### config.mk
export PLATFORM = ihp-sg13g2
export DESIGN_NAME = spi_sram_responder_flat
export DESIGN_NICKNAME = d
export VERILOG_FILES = /design/src/rtl/spi_sram_responder_if.sv /design/src/rtl/spi_sram_responder.sv /design/src/flat_wrapper.sv
export SDC_FILE = /design/constraint.sdc
export NUM_CORES = 1
export LEC_CHECK = 0
export BUFFER_PORTS_ARGS = -buffer_cell sg13g2_buf_2
export CAP_MARGIN = 20
export CELL_PAD_IN_SITES_DETAIL_PLACEMENT = 1
export CELL_PAD_IN_SITES_GLOBAL_PLACEMENT = 1
export CORE_AREA = 18 18 213 216
export CTS_CLUSTER_DIAMETER = 60
export DETAILED_ROUTE_END_ITERATION = 10
export DIE_AREA = 0 0 231 234
export PLACE_DENSITY = 0.78
export SYNTH_ARGS = -nofsm -noshare
export SYNTH_HDL_FRONTEND = slang
export SYNTH_SLANG_ARGS = --single-unit
### constraint.sdc
create_clock -name clk -period 2.29 [get_ports clk]
set_input_delay 0.458 -clock clk [delete_from_list [all_inputs] [get_ports clk]]
set_output_delay 0.458 -clock clk [all_outputs]
set_load 0.02 [all_outputs]
### src/rtl/spi_sram_responder_if.sv
// SPI pad bundle between a mode-0 master and the SRAM responder.
// The target drives miso/miso_oe; the master drives the rest.
interface spi_sram_responder_if;
  logic cs_n;
  logic sck;
  logic mosi;
  logic miso;
  logic miso_oe;

  modport slave (
    input  cs_n,
    input  sck,
    input  mosi,
    output miso,
    output miso_oe
  );

  modport master (
    output cs_n,
    output sck,
    output mosi,
    input  miso,
    input  miso_oe
  );
endinterface

### src/rtl/spi_sram_responder.sv
// SPI mode-0 serial SRAM target: READ 0x03 / WRITE 0x02 with 16-bit address,
// register-file memory, write notification and local preload port.
module spi_sram_responder #(
  parameter int ADDR_BITS = 4
) (
  input  logic                 clk,
  input  logic                 rst_n,
  spi_sram_responder_if.slave  spi,
  output logic                 busy,
  output logic                 wr_valid,
  output logic [ADDR_BITS-1:0] wr_addr,
  output logic [7:0]           wr_data,
  input  logic                 init_we,
  input  logic [ADDR_BITS-1:0] init_addr,
  input  logic [7:0]           init_data
);

  localparam int DEPTH = 2 ** ADDR_BITS;

  typedef enum logic [2:0] {
    IDLE, CMD, ADDR, READ, WRITE, IGNORE
  } state_t;

  state_t state, state_n;

  logic [1:0] cs_q, sck_q, mosi_q, ok_q;
  logic       cs_d, sck_d;
  logic       cs_s, sck_s, mosi_s;
  logic       rise, fall, cs_fall;

  logic [7:0]           sh;
  logic [7:0]           sh_in;
  logic [3:0]           cnt;
  logic                 is_rd;
  logic                 miso_r;
  logic [ADDR_BITS-1:0] ptr;
  logic [ADDR_BITS-1:0] ptr_in;
  logic [ADDR_BITS-1:0] ptr_inc;
  logic [7:0]           mem [DEPTH];

  assign cs_s   = cs_q[1];
  assign sck_s  = sck_q[1];
  assign mosi_s = mosi_q[1];

  assign rise    = sck_s & ~sck_d & ~cs_s;
  assign fall    = ~sck_s & sck_d & ~cs_s;
  // cs_d is held low until the synchroniser carries real pad samples,
  // so a reset taken mid-transaction does not fake a select edge.
  assign cs_fall = cs_d & ~cs_s;

  assign sh_in   = {sh[6:0], mosi_s};
  assign ptr_in  = {ptr[ADDR_BITS-2:0], mosi_s};
  assign ptr_inc = ptr + 1'b1;

  assign busy        = ~cs_s;
  assign spi.miso_oe = (state == READ);
  assign spi.miso    = miso_r & (state == READ);

  always_ff @(posedge clk or negedge rst_n) begin
    if (!rst_n) state <= IDLE;
    else        state <= state_n;
  end

  always_comb begin
    state_n = state;
    if (cs_s) begin
      state_n = IDLE;
    end else begin
      unique case (state)
        IDLE:
          if (cs_fall) state_n = CMD;
        CMD:
          if (rise && cnt == 4'd7)
            state_n = (sh_in == 8'h03 || sh_in == 8'h02) ? ADDR : IGNORE;
        ADDR:
          if (rise && cnt == 4'd15)
            state_n = is_rd ? READ : WRITE;
        default: ;
      endcase
    end
  end

  always_ff @(posedge clk or negedge rst_n) begin
    if (!rst_n) begin
      cs_q     <= 2'b11;
      sck_q    <= 2'b00;
      mosi_q   <= 2'b00;
      ok_q     <= 2'b00;
      cs_d     <= 1'b0;
      sck_d    <= 1'b0;
      sh       <= '0;
      cnt      <= '0;
      is_rd    <= 1'b0;
      miso_r   <= 1'b0;
      ptr      <= '0;
      wr_valid <= 1'b0;
      wr_addr  <= '0;
      wr_data  <= '0;
      for (int i = 0; i < DEPTH; i++) mem[i] <= 8'h00;
    end else begin
      cs_q     <= {cs_q[0], spi.cs_n};
      sck_q    <= {sck_q[0], spi.sck};
      mosi_q   <= {mosi_q[0], spi.mosi};
      ok_q     <= {ok_q[0], 1'b1};
      cs_d     <= ok_q[1] ? cs_s : 1'b0;
      sck_d    <= sck_s;
      wr_valid <= 1'b0;
      if (init_we && !busy) mem[init_addr] <= init_data;
      unique case (state)
        IDLE: cnt <= '0;
        CMD:
          if (rise) begin
            sh  <= sh_in;
            cnt <= cnt + 1'b1;
            if (cnt == 4'd7) begin
              cnt   <= '0;
              is_rd <= (sh_in == 8'h03);
            end
          end
        ADDR:
          if (rise) begin
            ptr <= ptr_in;
            cnt <= cnt + 1'b1;
            if (cnt == 4'd15) begin
              cnt    <= '0;
              sh     <= mem[ptr_in];
              miso_r <= 1'b0;
            end
          end
        READ:
          if (fall && cnt != 4'd8) begin
            miso_r <= sh[7];
            sh     <= {sh[6:0], 1'b0};
            cnt    <= cnt + 1'b1;
          end else if (rise && cnt == 4'd8) begin
            ptr <= ptr_inc;
            sh  <= mem[ptr_inc];
            cnt <= '0;
          end
        WRITE:
          if (rise) begin
            sh  <= sh_in;
            cnt <= cnt + 1'b1;
            if (cnt == 4'd7) begin
              cnt      <= '0;
              mem[ptr] <= sh_in;
              wr_valid <= 1'b1;
              wr_addr  <= ptr;
              wr_data  <= sh_in;
              ptr      <= ptr_inc;
            end
          end
        default: ;
      endcase
    end
  end

endmodule

### src/flat_wrapper.sv
// flat-port wrapper written by rule: the top's interface ports become plain ports
module spi_sram_responder_flat 
#(
  parameter int ADDR_BITS = 4
)
  (clk, rst_n, busy, wr_valid, wr_addr, wr_data, init_we, init_addr, init_data, spi_cs_n, spi_sck, spi_mosi, spi_miso, spi_miso_oe);
  spi_sram_responder_if spi_i ();
  input  logic clk;
  input  logic rst_n;
  output logic busy;
  output logic wr_valid;
  output logic [ADDR_BITS-1:0] wr_addr;
  output logic [7:0] wr_data;
  input  logic init_we;
  input  logic [ADDR_BITS-1:0] init_addr;
  input  logic [7:0] init_data;
  input wire logic [$bits(spi_i.cs_n)-1:0] spi_cs_n;
  input wire logic [$bits(spi_i.sck)-1:0] spi_sck;
  input wire logic [$bits(spi_i.mosi)-1:0] spi_mosi;
  output wire logic [$bits(spi_i.miso)-1:0] spi_miso;
  output wire logic [$bits(spi_i.miso_oe)-1:0] spi_miso_oe;
  assign spi_i.cs_n = spi_cs_n;
  assign spi_i.sck = spi_sck;
  assign spi_i.mosi = spi_mosi;
  assign spi_miso = spi_i.miso;
  assign spi_miso_oe = spi_i.miso_oe;
  spi_sram_responder #(.ADDR_BITS(ADDR_BITS)) u_core (.clk(clk), .rst_n(rst_n), .spi(spi_i), .busy(busy), .wr_valid(wr_valid), .wr_addr(wr_addr), .wr_data(wr_data), .init_we(init_we), .init_addr(init_addr), .init_data(init_data));
endmodule
==> results.py, run 1 <==
metrics = {
    "outcome": {
        "outcome": "finished, violations left",
        "failed_checks": "max-fanout violations",
    },
    "cts": {
        "insertion_delay_ns": 0.38,
        "cts_root_buf": "buf_8",
        "path_clk_slew_ns": 0.03,
        "ctsHoldBuffers": 0,
        "h-tree-depth": 5,
        "cts_tree": "done",
        "cts_resized": 0,
        "cts_buffers": 49,
        "cts_setup_buffers": 0,
        "cts.sinks": 172,
        "cts_buffer_depth": 3,
    },
    "yosys": {
        "synth_area_mm2": 0.0187,
        "yosys_warnings": 1,
        "synth-seq-cells": 172,
        "yosysTopAreaCellShare": 0.451,
        "synth.most_common_cell": "dfrbpq_1",
        "synthCells": 1072,
        "synth_compound_area_frac": 0.162,
        "synth.distinct_cells": 32,
        "syn_area_per_cell_um2": 17.4,
        "yosysSeqAreaShare": 0.451,
        "yosys.area.top_type": "dfrbpq_1",
        "synth_comb_area_leader": "compound AO/OA/AOI/OAI gates",
        "synth_ff_type": "dfrbpq_1",
        "yosys-top-cells-area": "dfrbpq_1 45%, mux4_1 12%, a22oi_1 7.6%",
        "synth_mux_area_frac": 0.157,
        "synthesis.nets": 1090,
        "synth.top_cells.by_count": "172 x dfrbpq_1, 135 x o21ai_1, 130 x a22oi_1",
        "yosys.area_share.simple": 0.133,
        "synth-xor-area-share": 0.00155,
    },
    "worst_setup_path": {
        "crit_buf_inv": 2,
        "reg2reg_slack_ns": 0.35,
        "cp_cell_sequence": "buf_1 -> inv_1 -> nand2_2 -> nor4_1 -> nor2_1 -> nand2_1 -> nand2_1",
        "worstPathRequired_ns": 2.54,
        "slowest_stage": "nor4_1",
        "rr_startpoint": "u_core.ptr[2]",
        "crit_path_frequent_cell": "nand2_1",
        "worstSetupEndpointType": "flip-flop",
        "cp.arrival_ns": 2.19,
        "startpoint_type": "flip-flop",
        "timing.rr.end": "u_core.mem[120]",
        "cp_top_family": "simple AND/OR/NAND/NOR gates",
        "crit_fanout": 8,
        "critPathKind": "reg -> reg",
        "max_stage_delay_ns": 0.49,
        "reg2reg_depth": 7,
    },
    "global_route": {
        "grt_pass1_wl_mm": 73.3,
        "antenna_found_initial": 0,
        "track_usage": 0.120,
        "first_global_vias": 9240,
        "grt-ovfl-total": 0,
        "grt_max_degree": 17,
    },
    "placed_design": {
        "portBuffers": 33,
        "place_ws_ns": 0.426,
        "hpwl_mm": 35.8,
        "gp_congestion": 0.507,
    },
    "routing": {
        "drcViolationCount": 0,
        "num_vias": 9140,
        "firstDrtPassIters": 5,
        "drt_iter0_drc": 751,
        "routed-wl-metal3_mm": 21.8,
        "routed_wl_mm": 49.0,
        "top_layer": "Metal5",
        "via_per_inst": 7.59,
        "ant_nets": 0,
        "wl_per_cell_um": 40.7,
        "wl_metal4_mm": 2.98,
        "wl_metal2_mm": 24.1,
    },
    "pwr": {
        "peakVddDrop_v": 0.00499,
        "p_leak_nw": 1110,
        "power.total_w": 0.00992,
        "power_density_mw_per_mm2": 483,
    },
    "floorplan": {
        "die_height_um": 234,
        "start_util": 0.489,
        "die_area_mm2": 0.0541,
        "die_w_um": 231,
        "placementRows": 52,
        "io_pins": 34,
        "core_mm2": 0.0382,
        "taps": 0,
    },
    "final_layout": {
        "area_growth_pct": 9.98,
        "n_fill_cell": 2480,
        "regArea_mm2": 0.00843,
        "diodes": 0,
        "nNetsFinal": 1213,
        "multi_input_area_mm2": 0.00849,
        "drive_above_1_share": 0.0963,
    },
    "sta": {
        "finalCritPeriodShare": 0.847,
        "hold_viol_final": 0,
        "max_freq_mhz": 515,
        "drv_fanout": 1,
        "fin_tns_setup_ns": 0,
        "layout_setup_ws_ns": 0.350,
        "worst_slew_pin_slew_ns": 0.606,
        "relSlewSlack": 0.758,
        "rsz0062_at_grt": "no",
        "report.final.slew_viol_count": 0,
        "fin_skew_ns": 0.00803,
        "setup_viol": 0,
        "fin_crit_ns": 1.94,
    },
    "min_path": {
        "holdPathEnd": "u_core.mosi_q[0]",
        "min_from": "spi_mosi",
        "min_path_type": "in -> reg",
        "whs_path_depth": 1,
    },
    "flow_run": {
        "maxCapViolCount": 0,
    },
}
-- worst register-to-register path: stages (launching register included) --
cell	delay, ns
dfrbpq_1	0.23
buf_1	0.17
inv_1	0.19
nand2_2	0.18
nor4_1	0.49
nor2_1	0.39
nand2_1	0.10
nand2_1	0.07
-- power breakdown --
group	switching, W	internal [W]	total [W]
clock	0.00105	0.00209	0.00314
combinational	0.000841	0.000760	0.00160
sequential	0.000403	0.00478	0.00518
total	0.00229	0.00762	0.00992
-- logic make-up after synthesis --
logic type	Yosys count
simple gates	274
other cells	1
xor+xnor	2
flops	172
buf+inv	223
compound gates	303
mux	97
-- routing by layer --
layer	GRT usage	vias to the layer above
Metal5	0	-
Metal4	0.00805	8
Metal3	0.187	343
Metal2	0.302	4504
Metal1	-	4285
-- stage by stage --
stage	hold slack, ns	utilization	cells	area (µm²)
finish	0.173	0.538	1205	20500
global route	0.127	0.538	1205	20500
CTS	0.143	0.538	1205	20500
global placement	0.186	0.497	1144	19000
floorplan	0.184	-	1072	18700
detailed placement	0.186	0.497	1144	19000
-- flip-flops by register name, indices dropped and copies added (netlist names), 2 cells and up --
signal and flops:
u_core.sck_q 2, u_core.mem 128, u_core.wr_addr 4, u_core.ptr 4, u_core.state 3, u_core.cnt 4, u_core.sh 8, u_core.wr_data 8
u_core.cs_q 2, u_core.mosi_q 2, u_core.ok_q 2
-- cell type report --
type                    instances  area share
tie cells                       1    0.000353
clock inverters                12     0.00318
repair buffers                184      0.0703
flip-flops and latches        172       0.410
multi-input cells             676       0.413
inverters                     111      0.0295
clock buffers                  49      0.0732
-- worst max-delay path by stage --
stage / startpoint / to / slack (ns) / cells past startpoint
2_1_floorplan: u_core.ptr[0] / u_core.sh[3] / 0.81 / 8
3_3_place_gp: init_we / u_core.mem[66] / 0.49 / 8
3_5_place_dp: init_we / u_core.mem[66] / 0.43 / 8
4_1_cts: u_core.state[1] / spi_miso / 0.42 / 5
5_1_grt: u_core.ptr[2] / u_core.mem[120] / 0.21 / 7
6_report: u_core.ptr[2] / u_core.mem[120] / 0.35 / 7
-- cell usage in the layout (no fill, tap or decap), types with 6 or more instances in the layout --
cell / count
a21o_1: 7
a21oi_1: 27
a22oi_1: 130
and2_1: 13
and3_1: 6
buf_1: 138
buf_16: 16
buf_2: 43
buf_8: 34
dfrbpq_1: 172
inv_1: 122
mux2_1: 38
mux4_1: 59
nand2_1: 82
nand2b_1: 23
nand3_1: 17
nor2_1: 30
nor2b_1: 26
nor3_1: 18
nor3_2: 15
nor4_1: 11
o21ai_1: 135
or2_1: 14
Power figures use the tool's default switching activity.
==> inputs of run 2 (changes only) <==
Settings changed: CORE_AREA 18 18 213 216 to 18 18 221 224, DIE_AREA 0 0 231 234 to 0 0 239 242, PLACE_DENSITY 0.78 to 0.75.
Clock period 2.29 ns to 1.6 ns, I/O delays scaled along.
==> results.py, run 2 (same netlist as run 1, synthesis figures left out) <==
metrics = {
    "outcome": {
        "outcome": "finished, violations left",
        "failed_checks": "max-fanout violations",
    },
    "pwr": {
        "power_density_mw_per_mm2": 667,
        "p_comb_frac": 0.165,
        "sw_frac_of_total": 0.231,
        "clkPwrFrac": 0.313,
        "p_leak_nw": 1270,
        "power.total_w": 0.0143,
        "peakVddDrop_v": 0.0123,
        "seqPwrFrac": 0.522,
        "p_switching_w": 0.00330,
        "p_int_w": 0.0110,
    },
    "sta": {
        "worst_slew_pin_slew_ns": 0.601,
        "drv_fanout": 1,
        "hold_viol_final": 0,
        "fin_skew_ns": 0.0134,
        "setup_viol": 0,
        "max_freq_mhz": 649,
        "fin_crit_ns": 1.54,
        "relSlewSlack": 0.760,
        "finalCritPeriodShare": 0.963,
        "rsz0062_at_grt": "yes",
        "report.final.slew_viol_count": 0,
    },
    "cts": {
        "cts_buffer_depth": 3,
        "insertion_delay_ns": 0.38,
        "path_clk_slew_ns": 0.03,
        "cts_tree": "done",
        "h-tree-depth": 5,
        "cts.sinks": 172,
        "cts_root_buf": "buf_8",
        "cts_buffers": 49,
    },
    "placed_design": {
        "gp_congestion": 0.497,
        "dp.cells": 1195,
        "post_dp_cell_area_mm2": 0.0197,
        "hpwl_mm": 38.3,
        "portBuffers": 33,
    },
    "worst_setup_path": {
        "rr_startpoint": "u_core.cnt[1]",
        "worstPathRequired_ns": 1.84,
        "cp-endpoint": "u_core.mem[86]",
        "reg2reg_slack_ns": 0.06,
        "crit_path_start": "u_core.cnt[1]",
        "crit_fanout": 8,
        "timing.rr.end": "u_core.mem[86]",
        "startpoint_type": "flip-flop",
        "critPathKind": "reg -> reg",
        "reg2reg_depth": 8,
        "cp.arrival_ns": 1.78,
        "worstSetupEndpointType": "flip-flop",
    },
    "global_route": {
        "first_global_vias": 9575,
        "grt-ovfl-total": 0,
        "grt_pass1_wl_mm": 75.9,
        "antenna_found_initial": 0,
        "grt_max_degree": 17,
        "track_usage": 0.117,
    },
    "final_layout": {
        "final_common_cell": "dfrbpq_1",
        "largest_register": "u_core.mem",
        "area_growth_pct": 14.6,
        "largestRegisters": "u_core.mem x128, u_core.sh x8, u_core.wr_data x8",
        "drive_above_1_share": 0.154,
        "diodes": 0,
        "largest_reg_flops": 128,
        "final_cell_mix": "170 x dfrbpq_1, 135 x o21ai_1, 130 x a22oi_1, 122 x inv_1, 121 x buf_1",
        "n_fill_cell": 2681,
        "design_area_mm2": 0.0214,
        "nNetsFinal": 1267,
        "instances_no_fill": 1259,
    },
    "routing": {
        "routed_wl_mm": 51.6,
        "wl_metal4_mm": 3.47,
        "via_per_inst": 7.57,
        "num_vias": 9531,
        "drcViolationCount": 0,
        "drt_iter0_drc": 731,
        "ant_nets": 0,
        "wl_per_cell_um": 41.0,
        "top_layer": "Metal5",
        "wl_metal2_mm": 25.2,
        "firstDrtPassIters": 5,
        "routed-wl-metal3_mm": 22.8,
    },
    "floorplan": {
        "io_pins": 34,
        "die_area_mm2": 0.0578,
        "placementRows": 54,
        "core_mm2": 0.0413,
        "start_util": 0.452,
        "die_w_um": 239,
        "taps": 0,
        "die_height_um": 242,
    },
    "min_path": {
        "min_path_type": "in -> reg",
    },
    "flow_run": {
        "maxCapViolCount": 0,
    },
}
[run 2: changes by cell type in the layout (fill, tap and decap cells not counted), sizes merged]
cell / change
dlygate4sd3: +1
buf: +53
[run 2: layout make-up]
| cell class | instances | area [µm²] | share of cell area |
|---|---|---|---|
| clock inverter | 12 | 65.3 | 0.00305 |
| multi-input combinational | 676 | 8510 | 0.398 |
| inverter | 111 | 606 | 0.0283 |
| tie | 1 | 7.26 | 0.000339 |
| sequential | 172 | 8430 | 0.394 |
| timing repair buffer | 238 | 2280 | 0.106 |
| clock buffer | 49 | 1500 | 0.0703 |
[run 2: how the worst min path moves through the flow]
stage,start,to,slack [ns],depth (start not counted)
finish,spi_sck,u_core.sck_q[0],0.04,1
global route,spi_sck,u_core.sck_q[0],0.004,1
CTS,spi_mosi,u_core.mosi_q[0],0.005,1
detailed placement,u_core.mosi_q[0],u_core.mosi_q[1],0.19,0
global placement,u_core.mosi_q[0],u_core.mosi_q[1],0.18,0
floorplan,u_core.cs_q[0],u_core.cs_q[1],0.18,0
[run 2: power groups by stage]
stage	sequential (W)	clock, W	combinational [W]
3_5_place_dp	0.00748	0	0.00228
3_3_place_gp	0.00744	0	0.00221
4_1_cts	0.00744	0.00448	0.00230
6_report	0.00745	0.00446	0.00236
5_1_grt	0.00752	0.00468	0.00252
2_1_floorplan	0.00712	0	0.00171
[run 2: metal layers]
metal / vias to the layer above / GRT usage
Metal3: 444 / 0.182
Metal4: 10 / 0.00592
Metal2: 4682 / 0.293
Metal5: - / 0
Metal1: 4395 / -
[run 2: stage by stage]
stage | util | worst slack (ns) | TNS [ns] | hold slack, ns
2_1_floorplan | - | 0.124 | 0 | 0.184
3_3_place_gp | 0.477 | 0.0494 | 0 | 0.184
3_5_place_dp | 0.477 | 0.0389 | 0 | 0.185
4_1_cts | 0.515 | 0.00523 | 0 | 0.00506
5_1_grt | 0.518 | -0.102 | -0.499 | 0.00360
6_report | 0.518 | 0.0599 | 0 | 0.0394
[run 2: critical path: stages (launching register included)]
cell,delay [ns]
dfrbpq_1,0.24
nand3_1,0.17
nor3_2,0.15
nand2_2,0.13
buf_4,0.14
nor3_2,0.15
buf_2,0.22
a22oi_1,0.13
o21ai_1,0.08
[run 2: what timing repair did]
item / in CTS / in global routing
endpoints found under the hold margin: 0 / 1
endpoints found under the setup margin: 2 / 70
gates resized for setup: 2 / 18
pin swaps: 0 / 2
hold buffers: 0 / 1
setup buffers: 0 / 2
gates cloned: 0 / 0
==> inputs of run 3 (changes only) <==
Settings changed: CORE_AREA 18 18 221 224 to 35 35 238 241, DIE_AREA 0 0 239 242 to 0 0 273 276.
==> results.py, run 3 (same netlist as run 1, synthesis figures left out) <==
metrics = {
    "outcome": {
        "outcome": "finished, violations left",
        "failed_checks": "max-fanout violations",
    },
    "final_layout": {
        "regArea_mm2": 0.00843,
        "drive_above_1_share": 0.157,
        "largest_reg_flops": 128,
        "largest_register": "u_core.mem",
        "multi_input_area_mm2": 0.00852,
        "final_cell_mix": "168 x dfrbpq_1, 139 x buf_1, 135 x o21ai_1, 130 x a22oi_1, 122 x inv_1",
        "design_area_mm2": 0.0216,
        "area_growth_pct": 15.7,
        "diodes": 0,
        "nNetsFinal": 1290,
        "n_fill_cell": 2597,
        "final_common_cell": "dfrbpq_1",
        "largestRegisters": "u_core.mem x128, u_core.sh x8, u_core.wr_data x8",
    },
    "floorplan": {
        "taps": 0,
        "core_mm2": 0.0406,
        "io_pins": 34,
        "die_height_um": 276,
        "die_area_mm2": 0.0753,
        "placementRows": 53,
        "die_w_um": 273,
        "start_util": 0.460,
    },
    "routing": {
        "ant_nets": 0,
        "wl_metal4_mm": 2.87,
        "firstDrtPassIters": 4,
        "drcViolationCount": 0,
        "drt_iter0_drc": 757,
        "num_vias": 9555,
        "via_per_inst": 7.45,
        "routed-wl-metal3_mm": 22.6,
        "top_layer": "Metal5",
        "wl_metal2_mm": 26.1,
        "routed_wl_mm": 51.6,
        "wl_per_cell_um": 40.2,
    },
    "global_route": {
        "first_global_vias": 9573,
        "grt_max_degree": 17,
        "antenna_found_initial": 0,
        "grt_pass1_wl_mm": 75.2,
        "track_usage": 0.0882,
        "grt-ovfl-total": 0,
    },
    "pwr": {
        "p_leak_nw": 1210,
        "power_density_mw_per_mm2": 662,
        "peakVddDrop_v": 0.0154,
    },
    "cts": {
        "cts_buffer_depth": 3,
        "cts_tree": "done",
        "insertion_delay_ns": 0.38,
        "h-tree-depth": 5,
        "cts_root_buf": "buf_8",
        "path_clk_slew_ns": 0.03,
        "cts.sinks": 172,
        "cts_buffers": 49,
    },
    "sta": {
        "fin_crit_ns": 1.53,
        "rsz0062_at_grt": "no",
        "drv_fanout": 1,
        "setup_viol": 0,
        "report.final.slew_viol_count": 0,
        "fin_tns_setup_ns": 0,
        "relSlewSlack": 0.860,
        "max_freq_mhz": 654,
        "hold_viol_final": 0,
        "worst_slew_pin_slew_ns": 0.351,
        "fin_skew_ns": 0.0109,
        "finalCritPeriodShare": 0.956,
    },
    "worst_setup_path": {
        "critPathKind": "reg -> reg",
        "startpoint_type": "flip-flop",
        "cp.arrival_ns": 1.78,
        "crit_fanout": 8,
        "worstSetupEndpointType": "flip-flop",
        "worstPathRequired_ns": 1.85,
    },
    "flow_run": {
        "maxCapViolCount": 0,
    },
    "min_path": {
        "min_path_type": "in -> reg",
    },
    "placed_design": {
        "portBuffers": 33,
        "gp_congestion": 0.500,
        "post_dp_cell_area_mm2": 0.0199,
        "hpwl_mm": 38.6,
    },
}
==> run 3: cell count changes in the layout (fill, tap and decap cells not counted), sizes merged <==
cell,change
dlygate4sd3,+1
buf,+22
==> run 3: path summary, 6_finish.rpt <==
| path | slack (ns) | to | start | cells past startpoint |
|---|---|---|---|---|
| worst max-delay path | 0.07 | u_core.sh[1] | u_core.ptr[1] | 9 |
| worst min-delay path | 0.05 | u_core.cs_q[0] | spi_cs_n | 2 |
| worst max register to register | 0.07 | u_core.sh[1] | u_core.ptr[1] | 9 |
| worst min register to register | 0.19 | u_core.mosi_q[1] | u_core.mosi_q[0] | 0 |
| max in group asynchronous | 0.78 | u_core.mem[6] | rst_n | 4 |
| min in group asynchronous | 0.26 | u_core.mem[100] | rst_n | 1 |
==> run 3: per-stage QoR <==
step                       util  total power (W)  std cells  hold WS, ns  worst slack (ns)
after detailed placement  0.490          0.00976       1214        0.185            0.0743
after CTS                 0.528           0.0142       1275      0.00186            0.0374
after global placement    0.490          0.00968       1214        0.184             0.102
final                     0.533           0.0143       1282       0.0511            0.0704
after floorplan               -          0.00883       1072        0.184             0.124
after global routing      0.533           0.0148       1282       0.0152          0.000397
==> run 3: repair_timing <==
action | 4_1_cts | 5_1_grt
setup buffers | 0 | 5
hold buffers | 0 | 2
hold endpoints to repair | 0 | 2
pin swaps | 0 | 5
endpoints found under the setup margin | 1 | 93
gates resized for setup | 1 | 23
==> run 3: layout make-up <==
type | instances | share of cell area
Multi-Input combinational cell | 676 | 0.394
Sequential cell | 172 | 0.390
Timing Repair Buffer | 261 | 0.115
Clock buffer | 49 | 0.0696
Inverter | 111 | 0.0280
Clock inverter | 12 | 0.00302
Tie cell | 1 | 0.000336
==> run 3: power by group <==
group | total (W) | switching [W] | internal (W)
sequential | 0.00739 | 0.000553 | 0.00684
clock | 0.00450 | 0.00150 | 0.00299
combinational | 0.00242 | 0.00127 | 0.00116
==> run 3: critical path, cell delays in order, from the launching register on <==
cell and delay, ns:
dfrbpq_1 0.21, buf_8 0.12, buf_8 0.09, buf_2 0.14, buf_1 0.19, mux4_1 0.20, nand2b_1 0.12, nand4_1 0.07
and4_1 0.17, a21oi_1 0.08
==> run 3: routing by layer <==
layer	vias up	track usage
Metal5	-	0
Metal1	4440	-
Metal4	8	0.00240
Metal3	433	0.140
Metal2	4674	0.217
